$ cat src/rtl/button_encoder_if.sv
// Press-event handshake between the button encoder and its consumer.
// The encoder drives code/valid; the consumer drives ready.
interface button_encoder_if;
    logic [2:0] code;
    logic       valid;
    logic       ready;

    modport master (
        output code,
        output valid,
        input  ready
    );

    modport slave (
        input  code,
        input  valid,
        output ready
    );
endinterface

$ cat src/rtl/button_encoder.sv
// Eight active-low buttons: synchronise, debounce, detect presses, queue them in a pending mask
// and hand them out one at a time, lowest index first, as a 3-bit code over valid/ready.
module button_encoder #(
    parameter int unsigned DEBOUNCE = 4
) (
    input  logic             clk,
    input  logic             rst,
    input  logic [7:0]       btn_n,
    button_encoder_if.master evt,
    output logic [7:0]       level,
    output logic             overflow
);

    localparam int unsigned     CntW   = (DEBOUNCE > 1) ? $clog2(DEBOUNCE) : 1;
    localparam logic [CntW-1:0] CntMax = CntW'(DEBOUNCE - 1);

    // Two-flop synchroniser, resets to released.
    logic [7:0] s1_q, s1_d;
    logic [7:0] s2_q, s2_d;

    // Per-line debounce counters and debounced level.
    logic [7:0][CntW-1:0] cnt_q, cnt_d;
    logic [7:0]           db_q, db_d;
    logic [7:0]           flip;
    logic [7:0]           press;

    // Pending mask and output slot.
    logic [7:0] pend_q, pend_d;
    logic [7:0] load_mask;
    logic [2:0] low_idx;
    logic       slot_free;
    logic       load;
    logic [2:0] code_q, code_d;
    logic       valid_q, valid_d;
    logic       overflow_q, overflow_d;

    always_comb begin
        s1_d = btn_n;
        s2_d = s1_q;
    end

    // Any cycle that agrees with the debounced level restarts the count.
    always_comb begin
        cnt_d = cnt_q;
        db_d  = db_q;
        flip  = '0;
        for (int i = 0; i < 8; i++) begin
            if (~s2_q[i] == db_q[i]) begin
                cnt_d[i] = '0;
            end else if (cnt_q[i] == CntMax) begin
                db_d[i]  = ~db_q[i];
                cnt_d[i] = '0;
                flip[i]  = 1'b1;
            end else begin
                cnt_d[i] = cnt_q[i] + CntW'(1);
            end
        end
    end

    // Only rising debounced edges are events; releases are silent.
    always_comb begin
        press = flip & ~db_q;
    end

    always_comb begin
        low_idx = 3'd0;
        for (int i = 7; i >= 0; i--) begin
            if (pend_q[i]) begin
                low_idx = 3'(i);
            end
        end
    end

    always_comb begin
        slot_free = !valid_q || evt.ready;
        load      = slot_free && (pend_q != 8'd0);
        load_mask = load ? (8'd1 << low_idx) : 8'd0;
    end

    // A press on a bit being loaded this edge re-sets it rather than overflowing.
    always_comb begin
        pend_d     = (pend_q & ~load_mask) | press;
        overflow_d = overflow_q | (|(press & pend_q & ~load_mask));
    end

    always_comb begin
        code_d  = code_q;
        valid_d = valid_q;
        if (slot_free) begin
            valid_d = load;
            if (load) begin
                code_d = low_idx;
            end
        end
    end

    always_ff @(posedge clk or negedge rst) begin
        if (!rst) begin
            s1_q <= 8'hff;
            s2_q <= 8'hff;
        end else begin
            s1_q <= s1_d;
            s2_q <= s2_d;
        end
    end

    always_ff @(posedge clk or negedge rst) begin
        if (!rst) begin
            cnt_q <= '0;
            db_q  <= '0;
        end else begin
            cnt_q <= cnt_d;
            db_q  <= db_d;
        end
    end

    always_ff @(posedge clk or negedge rst) begin
        if (!rst) begin
            pend_q     <= '0;
            code_q     <= '0;
            valid_q    <= 1'b0;
            overflow_q <= 1'b0;
        end else begin
            pend_q     <= pend_d;
            code_q     <= code_d;
            valid_q    <= valid_d;
            overflow_q <= overflow_d;
        end
    end

    always_comb begin
        evt.code  = code_q;
        evt.valid = valid_q;
        level     = db_q;
        overflow  = overflow_q;
    end

endmodule

$ cat src/flat_wrapper.sv
// flat-port wrapper written by rule: the top's interface ports become plain ports
module button_encoder_flat 
#(
    parameter int unsigned DEBOUNCE = 4
)
  (clk, rst, btn_n, level, overflow, evt_code, evt_valid, evt_ready);
  button_encoder_if evt_i ();
  input  logic clk;
  input  logic rst;
  input  logic [7:0] btn_n;
  output logic [7:0] level;
  output logic overflow;
  output wire logic [$bits(evt_i.code)-1:0] evt_code;
  output wire logic [$bits(evt_i.valid)-1:0] evt_valid;
  input wire logic [$bits(evt_i.ready)-1:0] evt_ready;
  assign evt_code = evt_i.code;
  assign evt_valid = evt_i.valid;
  assign evt_i.ready = evt_ready;
  button_encoder #(.DEBOUNCE(DEBOUNCE)) u_core (.clk(clk), .rst(rst), .btn_n(btn_n), .evt(evt_i), .level(level), .overflow(overflow));
endmodule
$ cat config.mk
export PLATFORM = ihp-sg13g2
export DESIGN_NAME = button_encoder_flat
export DESIGN_NICKNAME = d
export VERILOG_FILES = /design/src/rtl/button_encoder_if.sv /design/src/rtl/button_encoder.sv /design/src/flat_wrapper.sv
export SDC_FILE = /design/constraint.sdc
export NUM_CORES = 1
export LEC_CHECK = 0
export BUFFER_PORTS_ARGS = -buffer_cell sg13g2_buf_2
export CORE_MARGIN = 20
export CORE_UTILIZATION = 51
export DETAILED_ROUTE_END_ITERATION = 16
export GPL_TIMING_DRIVEN = 0
export PLACE_DENSITY = 0.77
export SYNTH_ARGS = -nofsm -noshare
export SYNTH_HDL_FRONTEND = slang
export SYNTH_SLANG_ARGS = --single-unit
$ cat constraint.sdc
create_clock -name clk -period 1 [get_ports clk]
set_input_delay 0.2 -clock clk [delete_from_list [all_inputs] [get_ports clk]]
set_output_delay 0.2 -clock clk [all_outputs]
set_load 0.01 [all_outputs]
==> results of run 1 <==
-- sequential cells by signal, summed over array words and instances (netlist names) --
register          cells
u_core.level          8
u_core.pend_q         8
u_core.cnt_q         16
u_core.evt.valid      1
u_core.evt.code       3
u_core.s1_q           8
u_core.s2_q           8
u_core.overflow       1
-- cell type report --
type | count | share of cell area (%)
Sequential cell | 53 | 60.2
Multi-Input combinational cell | 111 | 25.8
Timing Repair Buffer | 43 | 8.22
Clock buffer | 9 | 3.02
Inverter | 19 | 2.39
Clock inverter | 3 | 0.378
-- power by group --
group          internal (mW)  switching (mW)  total [mW]
registers               3.63           0.308        3.93
clock network          0.340           0.423       0.763
logic                  0.599           0.531        1.13
total                   4.57            1.26        5.83
-- cell usage in the layout (no fill, tap or decap), drive strengths merged --
cell type  instances
dfrbpq            53
buf               52
inv               22
nor2              22
nand2             21
xnor2             16
o21ai             15
mux2               7
a21oi              5
nand2b             5
nand3              4
nor3               4
nand4              3
nor2b              2
nor4               2
or2                2
or3                1
a22oi              1
or4                1
-- routing by layer --
metal / global-route usage (%) / wire, µm / vias to the layer above
Metal1: - / - / 750
Metal2: 12.9 / 2880 / 600
Metal3: 7.32 / 2160 / 16
Metal4: 0 / 76 / 0
Metal5: 0 / 0 / -
-- cell families (layout without fill, tap and decap cells) --
family | Yosys count | after routing | share of synthesized area [%]
AOI/OAI and AO/OA | 21 | 21 | 5.04
xor gates and xnor gates | 16 | 16 | 6.08
buffers and inverters | 19 | 74 | 2.71
DFF | 53 | 53 | 68.0
muxes | 7 | 7 | 3.33
and+or+nand+nor | 67 | 67 | 14.8
-- timing repair --
item	in CTS	in global routing
gates resized for setup	4	0
hold buffers	0	0
pin swaps	4	3
setup endpoints to repair	2	5
setup buffers	9	2
-- final timing paths --
path                                       startpoint                    endpoint  depth (start not counted)
setup / recovery           u_core.pend_q[0]$_DFF_PN0_   u_core.overflow$_DFF_PN0_                          6
hold / removal                               btn_n[4]    u_core.s1_q[4]$_DFF_PN1_                          2
setup reg to reg           u_core.pend_q[0]$_DFF_PN0_   u_core.overflow$_DFF_PN0_                          6
hold reg to reg              u_core.s1_q[2]$_DFF_PN1_    u_core.s2_q[2]$_DFF_PN1_                          0
max in group asynchronous                         rst    u_core.s1_q[3]$_DFF_PN1_                          4
min in group asynchronous                         rst  u_core.pend_q[5]$_DFF_PN0_                          3
-- metrics by stage --
stage	utilization, %	setup TNS [ns]	instances	power, mW	worst slack (ns)
after detailed placement	57.4	-0.726	216	5.04	-0.232
after global placement	56.3	-3.69	206	4.96	-0.167
final	60.5	-0.334	238	5.83	-0.134
after floorplan	-	0	183	4.61	0.00256
after CTS	60.4	-0.108	237	5.86	-0.0859
after global routing	60.5	-0.711	238	6.13	-0.212
==> metrics.log, run 1 <==
INFO  metric timing.final.crit_share = 113%
INFO  metric cp_data_arrival_time = 1.25 ns
INFO  metric synth_area_leader_cell = sg13g2_dfrbpq_1
INFO  metric unrepaired_setup_endpoints_after_global_routing = true
INFO  metric floorplan.initialDensity = 53.4%
INFO  metric final_period_minus_worst_setup_slack = 1.13 ns
INFO  metric grt_overflow = 0
INFO  metric cts_tree = built
INFO  metric gp_congestion = 0.486
INFO  metric hold_path.class = in2reg
INFO  metric power.density = 1350 nW/µm²
INFO  metric final_layout_size_suffix_gt1_share = 16.4%
INFO  metric violations = negative setup slack
INFO  metric critPathBufInv = 1
INFO  metric vias_per_cell = 5.74
INFO  metric synth_most_common_cell = sg13g2_dfrbpq_1
INFO  metric seqCellArea = 2600 µm²
INFO  metric synth.top_cell.area_share = 68.0%
INFO  metric io_buffers = 23
INFO  metric synth_sequential_area_ratio = 68.0%
INFO  metric yosys_most_used_dff = sg13g2_dfrbpq_1
INFO  metric design.final.nets = 248
INFO  metric netlist_top_cells_count = 53 x sg13g2_dfrbpq_1, 22 x sg13g2_nor2_1, 21 x sg13g2_nand2_1
INFO  metric cts-buffers-inserted = 9
INFO  metric ff2ff_setup_slack = -0.13 ns
INFO  metric final.setup.worst_slack = -0.134 ns
INFO  metric post_dr_wirelength_cell = 21.5 µm
INFO  metric antenna_cells_inserted = 0
INFO  metric area_growth = 13.3%
INFO  metric crit_end_category = register
INFO  metric grt_max_degree = 9
INFO  metric multi_input_comb_area = 1120 µm²
INFO  metric synthTopCellsByArea = sg13g2_dfrbpq_1 68%, sg13g2_xnor2_1 6.1%, sg13g2_nor2_1 4.2%
INFO  metric row_count = 22
INFO  metric drv_slew = 0
INFO  metric chipWidth = 127 µm
INFO  metric report.final.setup_viol = 4
INFO  metric post-route-drc-count = 0
INFO  metric synth_seq_cells = 53
INFO  metric clock_sinks = 53
INFO  metric ctsLongestPathBuffers = 2
INFO  metric ioPinCount = 24
INFO  metric grt.total_usage = 4.89%
INFO  metric core_area = 7150 µm²
INFO  metric ys_warn_count = 1
INFO  metric post-route-cell-area = 4330 µm²
INFO  metric remaining_max_slew_budget_at_the_tightest_pin = 91.1%
INFO  metric max_slew.worst_pin.slew = 0.223 ns
INFO  metric postSynthCellCount = 183
INFO  metric worstPathRequired = 1.12 ns
INFO  metric slowest_stage = sg13g2_dfrbpq_2
INFO  metric wire_length_of_the_first_global_routing_pass = 8510 µm
INFO  metric crit_path_start_kind = register
INFO  metric drv_fanout = 0
INFO  metric worst_hold_slack_after_final_layout = 0.0679 ns
INFO  metric worstPathMaxFanout = 3
INFO  metric leakagePower = 200 nW
INFO  metric ant_nets = 0
INFO  metric ir_worst_vdd = 10.5 mV
INFO  metric finalHoldViolCount = 0
INFO  metric place_hpwl = 3760 µm
INFO  metric cpLargestDelayFamily = simple AND/OR/NAND/NOR gates
INFO  metric antenna_found_initial = 0
INFO  metric tap_cells = 0
INFO  metric number_of_global_route_vias_before_repair = 1489
INFO  metric syn-num-nets = 194
INFO  metric cpPeakStageDelay = 0.20 ns
INFO  metric fmax = 0.882 GHz
INFO  metric cts.htree.levels = 3
INFO  metric firstDrtPassIters = 4
INFO  metric synthesis.area_per_instance = 20.9 µm²
INFO  metric clock_skew = 0.00372 ns
INFO  metric critical_path_class = reg2reg
INFO  metric clkLatencyLatePin = 0.23 ns
INFO  metric critical_path.cell_chain = nor4_2 > nand3_1 > buf_1 > a22oi_1 > o21ai_1 > or4_1
INFO  metric die_height = 127 µm
INFO  metric cts-root-buf = sg13g2_buf_4
INFO  metric routed_wl = 5110 µm
INFO  metric synthDistinctLibCells = 21
INFO  metric worst_setup_hold_path_clk_slew = 0.05 ns
INFO  metric reported_max_cap_violation_count = 0
INFO  metric filler_cell_count = 363
INFO  metric vias = 1366
INFO  metric placed_area = 4100 µm²
INFO  metric result_of_the_run = finished, violations left
INFO  metric synth_area = 3820 µm²
INFO  metric drtIter0Drc = 52
INFO  metric dieArea = 16000 µm²
(Power assumes the default switching activity.)
==> run 2, diff against run 1 <==
--- a/config.mk
+++ b/config.mk
@@ -8,6 +8,7 @@
 export BUFFER_PORTS_ARGS = -buffer_cell sg13g2_buf_2
 export CORE_MARGIN = 20
 export CORE_UTILIZATION = 51
+export CTS_BUF_LIST = sg13g2_buf_8 sg13g2_buf_16
 export DETAILED_ROUTE_END_ITERATION = 16
 export GPL_TIMING_DRIVEN = 0
 export PLACE_DENSITY = 0.77
==> metrics.log, run 2 (synthesized netlist as in run 1, its figures left out) <==
INFO  metric worst_setup_hold_path_clk_slew = 0.03 ns (-0.02 ns)
INFO  metric cp_data_arrival_time = 1.18 ns (-0.07 ns)
INFO  metric routed_wl = 5100 µm (-0.27%)
INFO  metric final.setup.worst_slack = -0.125 ns (+0.00867 ns)
INFO  metric fmax = 0.889 GHz (+0.77%)
INFO  metric area_growth = 16.0%
INFO  metric vias = 1373 (+0.51%)
INFO  metric grt_max_degree = 9 (unchanged)
INFO  metric ir_worst_vdd = 10.5 mV (+0.28%)
INFO  metric chipWidth = 127 µm (unchanged)
INFO  metric cts_tree = built
INFO  metric unrepaired_setup_endpoints_after_global_routing = true
INFO  metric antenna_found_initial = 0 (unchanged)
INFO  metric worstPathRequired = 1.05 ns (-0.07 ns)
INFO  metric grt_overflow = 0 (unchanged)
INFO  metric place_worst_setup_slack = -0.232 ns (unchanged)
INFO  metric violations = negative setup slack
INFO  metric gp_congestion = 0.486 (unchanged)
INFO  metric wire_length_of_the_first_global_routing_pass = 8410 µm (-1.2%)
INFO  metric detail_route.wirelength.metal2 = 2890 µm (+0.24%)
INFO  metric row_count = 22 (unchanged)
INFO  metric postCtsHoldBufs = 0 (unchanged)
INFO  metric power.density = 1410 nW/µm² (+4.6%)
INFO  metric die_height = 127 µm (unchanged)
INFO  metric ctsLongestPathBuffers = 2 (unchanged)
INFO  metric cts-buffers-inserted = 9 (unchanged)
INFO  metric ioPinCount = 24 (unchanged)
INFO  metric final_layout_size_suffix_gt1_share = 18.4% (+2.0 points)
INFO  metric placed_area = 4100 µm² (unchanged)
INFO  metric clkLatencyLatePin = 0.17 ns (-0.06 ns)
INFO  metric crit_path_start_kind = register
INFO  metric crit_end_category = register
INFO  metric final_cell_count_no_fill = 239 (+0.42%)
INFO  metric max_slew.worst_pin.slew = 0.222 ns (-0.000659 ns)
INFO  metric dieArea = 16000 µm² (unchanged)
INFO  metric reported_max_cap_violation_count = 0 (unchanged)
INFO  metric worstPathMaxFanout = 3 (unchanged)
INFO  metric io_buffers = 23 (unchanged)
INFO  metric setup-tns-final = -0.229 ns (+0.105 ns)
INFO  metric place_hpwl = 3760 µm (unchanged)
INFO  metric final_period_minus_worst_setup_slack = 1.13 ns (-0.00867 ns)
INFO  metric layout.cells.most_common = sg13g2_dfrbpq_1
INFO  metric dp_cells = 216 (unchanged)
INFO  metric antenna_cells_inserted = 0 (unchanged)
INFO  metric top_library_cells_by_usage_in_the_layout_fill_and_taps_aside = 50 x sg13g2_dfrbpq_1, 26 x sg13g2_buf_2, 22 x sg13g2_nor2_1
INFO  metric report.final.setup_viol = 4 (unchanged)
INFO  metric timing.final.crit_share = 113% (-0.87 points)
INFO  metric remaining_max_slew_budget_at_the_tightest_pin = 91.1% (about the same)
INFO  metric tap_cells = 0 (unchanged)
INFO  metric cts-root-buf = sg13g2_buf_8
INFO  metric firstDrtPassIters = 4 (unchanged)
INFO  metric cts.htree.levels = 3 (unchanged)
INFO  metric design.final.nets = 249 (+0.40%)
INFO  metric post-route-drc-count = 0 (unchanged)
INFO  metric dr_wl_metal3 = 2190 µm (+1.4%)
INFO  metric number_of_global_route_vias_before_repair = 1474 (-1.0%)
INFO  metric core_area = 7150 µm² (unchanged)
INFO  metric post_dr_wirelength_cell = 21.3 µm (-0.69%)
INFO  metric ant_nets = 0 (unchanged)
INFO  metric vias_per_cell = 5.74 (about the same)
INFO  metric drv_slew = 0 (unchanged)
INFO  metric clock_skew = 0.00188 ns (-0.00184 ns)
INFO  metric drtIter0Drc = 42 (-19%)
INFO  metric post-route-cell-area = 4430 µm² (+2.3%)
INFO  metric critical_path_class = reg2reg
INFO  metric drv_fanout = 0 (unchanged)
INFO  metric clock_sinks = 53 (unchanged)
INFO  metric filler_cell_count = 348 (-4.1%)
INFO  metric leakagePower = 199 nW (-0.34%)
INFO  metric hold_path.class = in2reg
INFO  metric finalHoldViolCount = 0 (unchanged)
INFO  metric ff2ff_setup_slack = -0.13 ns (about the same)
INFO  metric metal4_length = 26 µm (-66%)
INFO  metric floorplan.initialDensity = 53.4% (unchanged)
INFO  metric max_flop_register = u_core.cnt_q
INFO  metric largest_register_ffs = 16 (unchanged)
INFO  metric grt.total_usage = 4.88% (-0.0064 points)
INFO  metric result_of_the_run = finished, violations left
## run 2: cell count changes in the layout (fill, tap and decap cells not counted), sizes merged
cell / delta
buf: +1
## run 2: stage by stage
step                utilization, %  power (mW)  hold slack, ns
global route                  62.0        6.54           0.111
CTS                           61.3        6.24           0.123
floorplan                        -        4.61           0.184
finish                        62.0        6.24           0.130
global placement              56.3        4.96           0.184
detailed placement            57.4        5.04           0.184
## run 2: critical path, stage by stage, from the launching register on
cell and delay (ns):
sg13g2_dfrbpq_2 0.19, sg13g2_nor4_2 0.20, sg13g2_nand3_1 0.17, sg13g2_buf_1 0.11, sg13g2_a22oi_1 0.09, sg13g2_o21ai_1 0.08, sg13g2_or4_1 0.17
## run 2: path summary, 6_finish.rpt
| path | endpoint | depth (start not counted) | from |
|---|---|---|---|
| min reg2reg | u_core.s2_q[2]$_DFF_PN1_ | 0 | u_core.s1_q[2]$_DFF_PN1_ |
| max | u_core.overflow$_DFF_PN0_ | 6 | u_core.pend_q[0]$_DFF_PN0_ |
| max in group asynchronous | u_core.s1_q[3]$_DFF_PN1_ | 4 | rst |
| max reg2reg | u_core.overflow$_DFF_PN0_ | 6 | u_core.pend_q[0]$_DFF_PN0_ |
| min in group asynchronous | u_core.s2_q[5]$_DFF_PN1_ | 3 | rst |
| min | u_core.s1_q[4]$_DFF_PN1_ | 2 | btn_n[4] |
## run 2: per-layer routing
layer | part of all wire (%) | up-vias | GRT usage [%]
Metal1 | - | 755 | -
Metal2 | 57 | 607 | 13.0
Metal3 | 43 | 11 | 7.27
Metal4 | 0.51 | 0 | 0
Metal5 | 0 | - | 0
## run 2: final cells by class
class | count | area (µm²) | area share, %
Inverter | 19 | 105 | 2.38
Clock inverter | 3 | 16.3 | 0.369
Timing Repair Buffer | 44 | 367 | 8.28
Sequential cell | 53 | 2600 | 58.8
Clock buffer | 9 | 212 | 4.80
Multi-Input combinational cell | 111 | 1120 | 25.4
## run 2: timing repair
item / in CTS / in global routing
pin swaps: 4 / 5
gates resized for setup: 3 / 5
endpoints found under the setup margin: 2 / 5
setup buffers: 6 / 6
## run 2: power by group
group	internal, mW	switching [mW]
clock	0.670	0.474
sequential	3.64	0.309
combinational	0.610	0.537
total	4.92	1.32
==> run 3, diff against run 2 <==
--- a/config.mk
+++ b/config.mk
@@ -9,9 +9,11 @@
 export CORE_MARGIN = 20
 export CORE_UTILIZATION = 51
 export CTS_BUF_LIST = sg13g2_buf_8 sg13g2_buf_16
+export CTS_CLUSTER_SIZE = 8
 export DETAILED_ROUTE_END_ITERATION = 16
 export GPL_TIMING_DRIVEN = 0
 export PLACE_DENSITY = 0.77
 export SYNTH_ARGS = -nofsm -noshare
 export SYNTH_HDL_FRONTEND = slang
 export SYNTH_SLANG_ARGS = --single-unit
+export TNS_END_PERCENT = 50
==> metrics.log, run 3 (synthesized netlist as in run 1, its figures left out) <==
INFO  metric filler_cell_count = 345 (-0.86%)
INFO  metric hold_path.class = in2reg
INFO  metric clock_sinks = 53 (unchanged)
INFO  metric grt_max_degree = 9 (unchanged)
INFO  metric remaining_max_slew_budget_at_the_tightest_pin = 91.1% (about the same)
INFO  metric cp_data_arrival_time = 1.18 ns (about the same)
INFO  metric power.density = 1400 nW/µm² (-0.55%)
INFO  metric ff2ff_setup_slack = -0.13 ns (about the same)
INFO  metric cpLargestDelayFamily = simple AND/OR/NAND/NOR gates
INFO  metric result_of_the_run = finished, violations left
INFO  metric post-layout-total-power = 6.23 mW (-0.22%)
INFO  metric vias_per_cell = 5.64 (-1.7%)
INFO  metric final_cell_count_no_fill = 242 (+1.3%)
INFO  metric floorplan.initialDensity = 53.4% (unchanged)
INFO  metric critical_path_class = reg2reg
INFO  metric critical_path.reg2reg.startpoint = u_core.pend_q[0]$_DFF_PN0_
INFO  metric ir_worst_vdd = 10.5 mV (about the same)
INFO  metric grt_overflow = 0 (unchanged)
INFO  metric worst_hold_path.num_cells = 2 (unchanged)
INFO  metric metal4_length = 40 µm (+54%)
INFO  metric antenna_cells_inserted = 0 (unchanged)
INFO  metric vias = 1366 (-0.51%)
INFO  metric area_growth = 16.3%
INFO  metric slowest_stage = sg13g2_nor4_2
INFO  metric cts-root-buf = sg13g2_buf_8
INFO  metric drv_fanout = 0 (unchanged)
INFO  metric wire_length_of_the_first_global_routing_pass = 8340 µm (-0.77%)
INFO  metric critical_path_depth = 6 (unchanged)
INFO  metric post_dr_wirelength_cell = 20.9 µm (-2.1%)
INFO  metric worstPathMaxFanout = 3 (unchanged)
INFO  metric reg2reg_depth = 6 (unchanged)
INFO  metric worstPathRequired = 1.05 ns (about the same)
INFO  metric largest_register_ffs = 16 (unchanged)
INFO  metric postCtsHoldBufs = 0 (unchanged)
INFO  metric dp_cells = 216 (unchanged)
INFO  metric final.setup.worst_slack = -0.133 ns (-0.00727 ns)
INFO  metric post-route-drc-count = 0 (unchanged)
INFO  metric grt.total_usage = 4.83% (-0.045 points)
INFO  metric violations = negative setup slack
INFO  metric tap_cells = 0 (unchanged)
INFO  metric row_count = 22 (unchanged)
INFO  metric min_to = u_core.s1_q[4]$_DFF_PN1_
INFO  metric detail_route.wirelength.metal2 = 2850 µm (-1.4%)
INFO  metric max_flop_register = u_core.cnt_q
INFO  metric max_slew.worst_pin.slew = 0.223 ns (+0.000547 ns)
INFO  metric finalHoldViolCount = 0 (unchanged)
INFO  metric final_layout_size_suffix_gt1_share = 17.4% (-1.1 points)
INFO  metric firstDrtPassIters = 4 (unchanged)
INFO  metric drv_slew = 0 (unchanged)
INFO  metric timing.final.crit_share = 113% (+0.73 points)
INFO  metric reported_max_cap_violation_count = 0 (unchanged)
INFO  metric dr_wl_metal3 = 2170 µm (-0.91%)
INFO  metric setup-tns-final = -0.390 ns (-0.160 ns)
INFO  metric cts.htree.levels = 3 (unchanged)
INFO  metric chipWidth = 127 µm (unchanged)
INFO  metric ant_nets = 0 (unchanged)
INFO  metric ctsLongestPathBuffers = 2 (unchanged)
INFO  metric cpPeakStageDelay = 0.20 ns (about the same)
INFO  metric critical_path.reg2reg.endpoint = u_core.overflow$_DFF_PN0_
INFO  metric io_buffers = 23 (unchanged)
INFO  metric critical_path.cell_chain = nor4_2 > nand3_1 > buf_1 > a22oi_1 > o21ai_1 > or4_1
INFO  metric antenna_found_initial = 0 (unchanged)
INFO  metric worst_setup_hold_path_clk_slew = 0.03 ns (about the same)
INFO  metric layout.cells.most_common = sg13g2_dfrbpq_1
INFO  metric critPathBufInv = 1 (unchanged)
INFO  metric gp_congestion = 0.486 (unchanged)
INFO  metric dieArea = 16000 µm² (unchanged)
INFO  metric crit_path_start_kind = register
INFO  metric ioPinCount = 24 (unchanged)
INFO  metric clkLatencyLatePin = 0.17 ns (about the same)
INFO  metric hold_path_startpoint = btn_n[4]
INFO  metric unrepaired_setup_endpoints_after_global_routing = true
INFO  metric die_height = 127 µm (unchanged)
INFO  metric core_area = 7150 µm² (unchanged)
INFO  metric number_of_global_route_vias_before_repair = 1471 (-0.20%)
INFO  metric fmax = 0.883 GHz (-0.64%)
INFO  metric clock_skew = 0.00179 ns (-0.0000940 ns)
INFO  metric design.final.nets = 252 (+1.2%)
INFO  metric top_library_cells_by_usage_in_the_layout_fill_and_taps_aside = 50 x sg13g2_dfrbpq_1, 26 x sg13g2_buf_2, 22 x sg13g2_nor2_1
INFO  metric crit_end_category = register
INFO  metric place_hpwl = 3760 µm (unchanged)
INFO  metric cts_tree = built
INFO  metric place_worst_setup_slack = -0.232 ns (unchanged)
INFO  metric worst_setup_path_startpoint = u_core.pend_q[0]$_DFF_PN0_
INFO  metric report.final.setup_viol = 5 (+1)
INFO  metric leakagePower = 198 nW (-0.33%)
INFO  metric cts-buffers-inserted = 9 (unchanged)
INFO  metric final_period_minus_worst_setup_slack = 1.13 ns (+0.00727 ns)
INFO  metric routed_wl = 5050 µm (-0.90%)
INFO  metric drtIter0Drc = 35 (-17%)
[run 3: cell count changes in the layout (fill, tap and decap cells not counted)]
cell | previous run | this run
sg13g2_nand2_2 | 2 | 0
sg13g2_buf_1 | 18 | 21
sg13g2_nand2_1 | 19 | 21
[run 3: cell type report]
class | count | area (µm²) | share of cell area, %
flip-flops and latches | 53 | 2600 | 58.6
multi-input cells | 111 | 1120 | 25.2
repair buffers | 47 | 388 | 8.74
clock buffers | 9 | 212 | 4.78
inverters | 19 | 105 | 2.37
clock inverters | 3 | 16.3 | 0.368
[run 3: what timing repair did]
| item | CTS | global route |
|---|---|---|
| setup buffers | 5 | 9 |
| cloned | 0 | 0 |
| pin swaps | 5 | 6 |
| endpoints found under the setup margin | 2 | 5 |
| resized for setup | 3 | 4 |
[run 3: layer usage]
metal,global-route usage (%),share of wire [%],vias up
Metal1,-,-,761
Metal2,12.8,56,596
Metal3,7.27,43,9
Metal4,0,0.79,0
Metal5,0,0,-
[run 3: how the worst max path moves through the flow]
| stage | to | slack (ns) |
|---|---|---|
| after floorplan | u_core.overflow$_DFF_PN0_ | 0.003 |
| after global placement | u_core.overflow$_DFF_PN0_ | -0.17 |
| after detailed placement | u_core.overflow$_DFF_PN0_ | -0.23 |
| after CTS | u_core.overflow$_DFF_PN0_ | -0.09 |
| after global routing | u_core.overflow$_DFF_PN0_ | -0.21 |
| final | u_core.overflow$_DFF_PN0_ | -0.13 |
[run 3: power breakdown]
group,total [mW],internal (mW),switching (mW)
Sequential,3.95,3.64,0.308
Clock,1.14,0.670,0.472
Combinational,1.14,0.611,0.527
[run 3: stage by stage]
stage	util (%)	hold WS (ns)	cell area [µm²]
floorplan	-	0.184	3820
global placement	56.3	0.184	4030
detailed placement	57.4	0.184	4100
CTS	61.1	0.123	4370
global route	62.2	0.111	4440
finish	62.2	0.130	4440
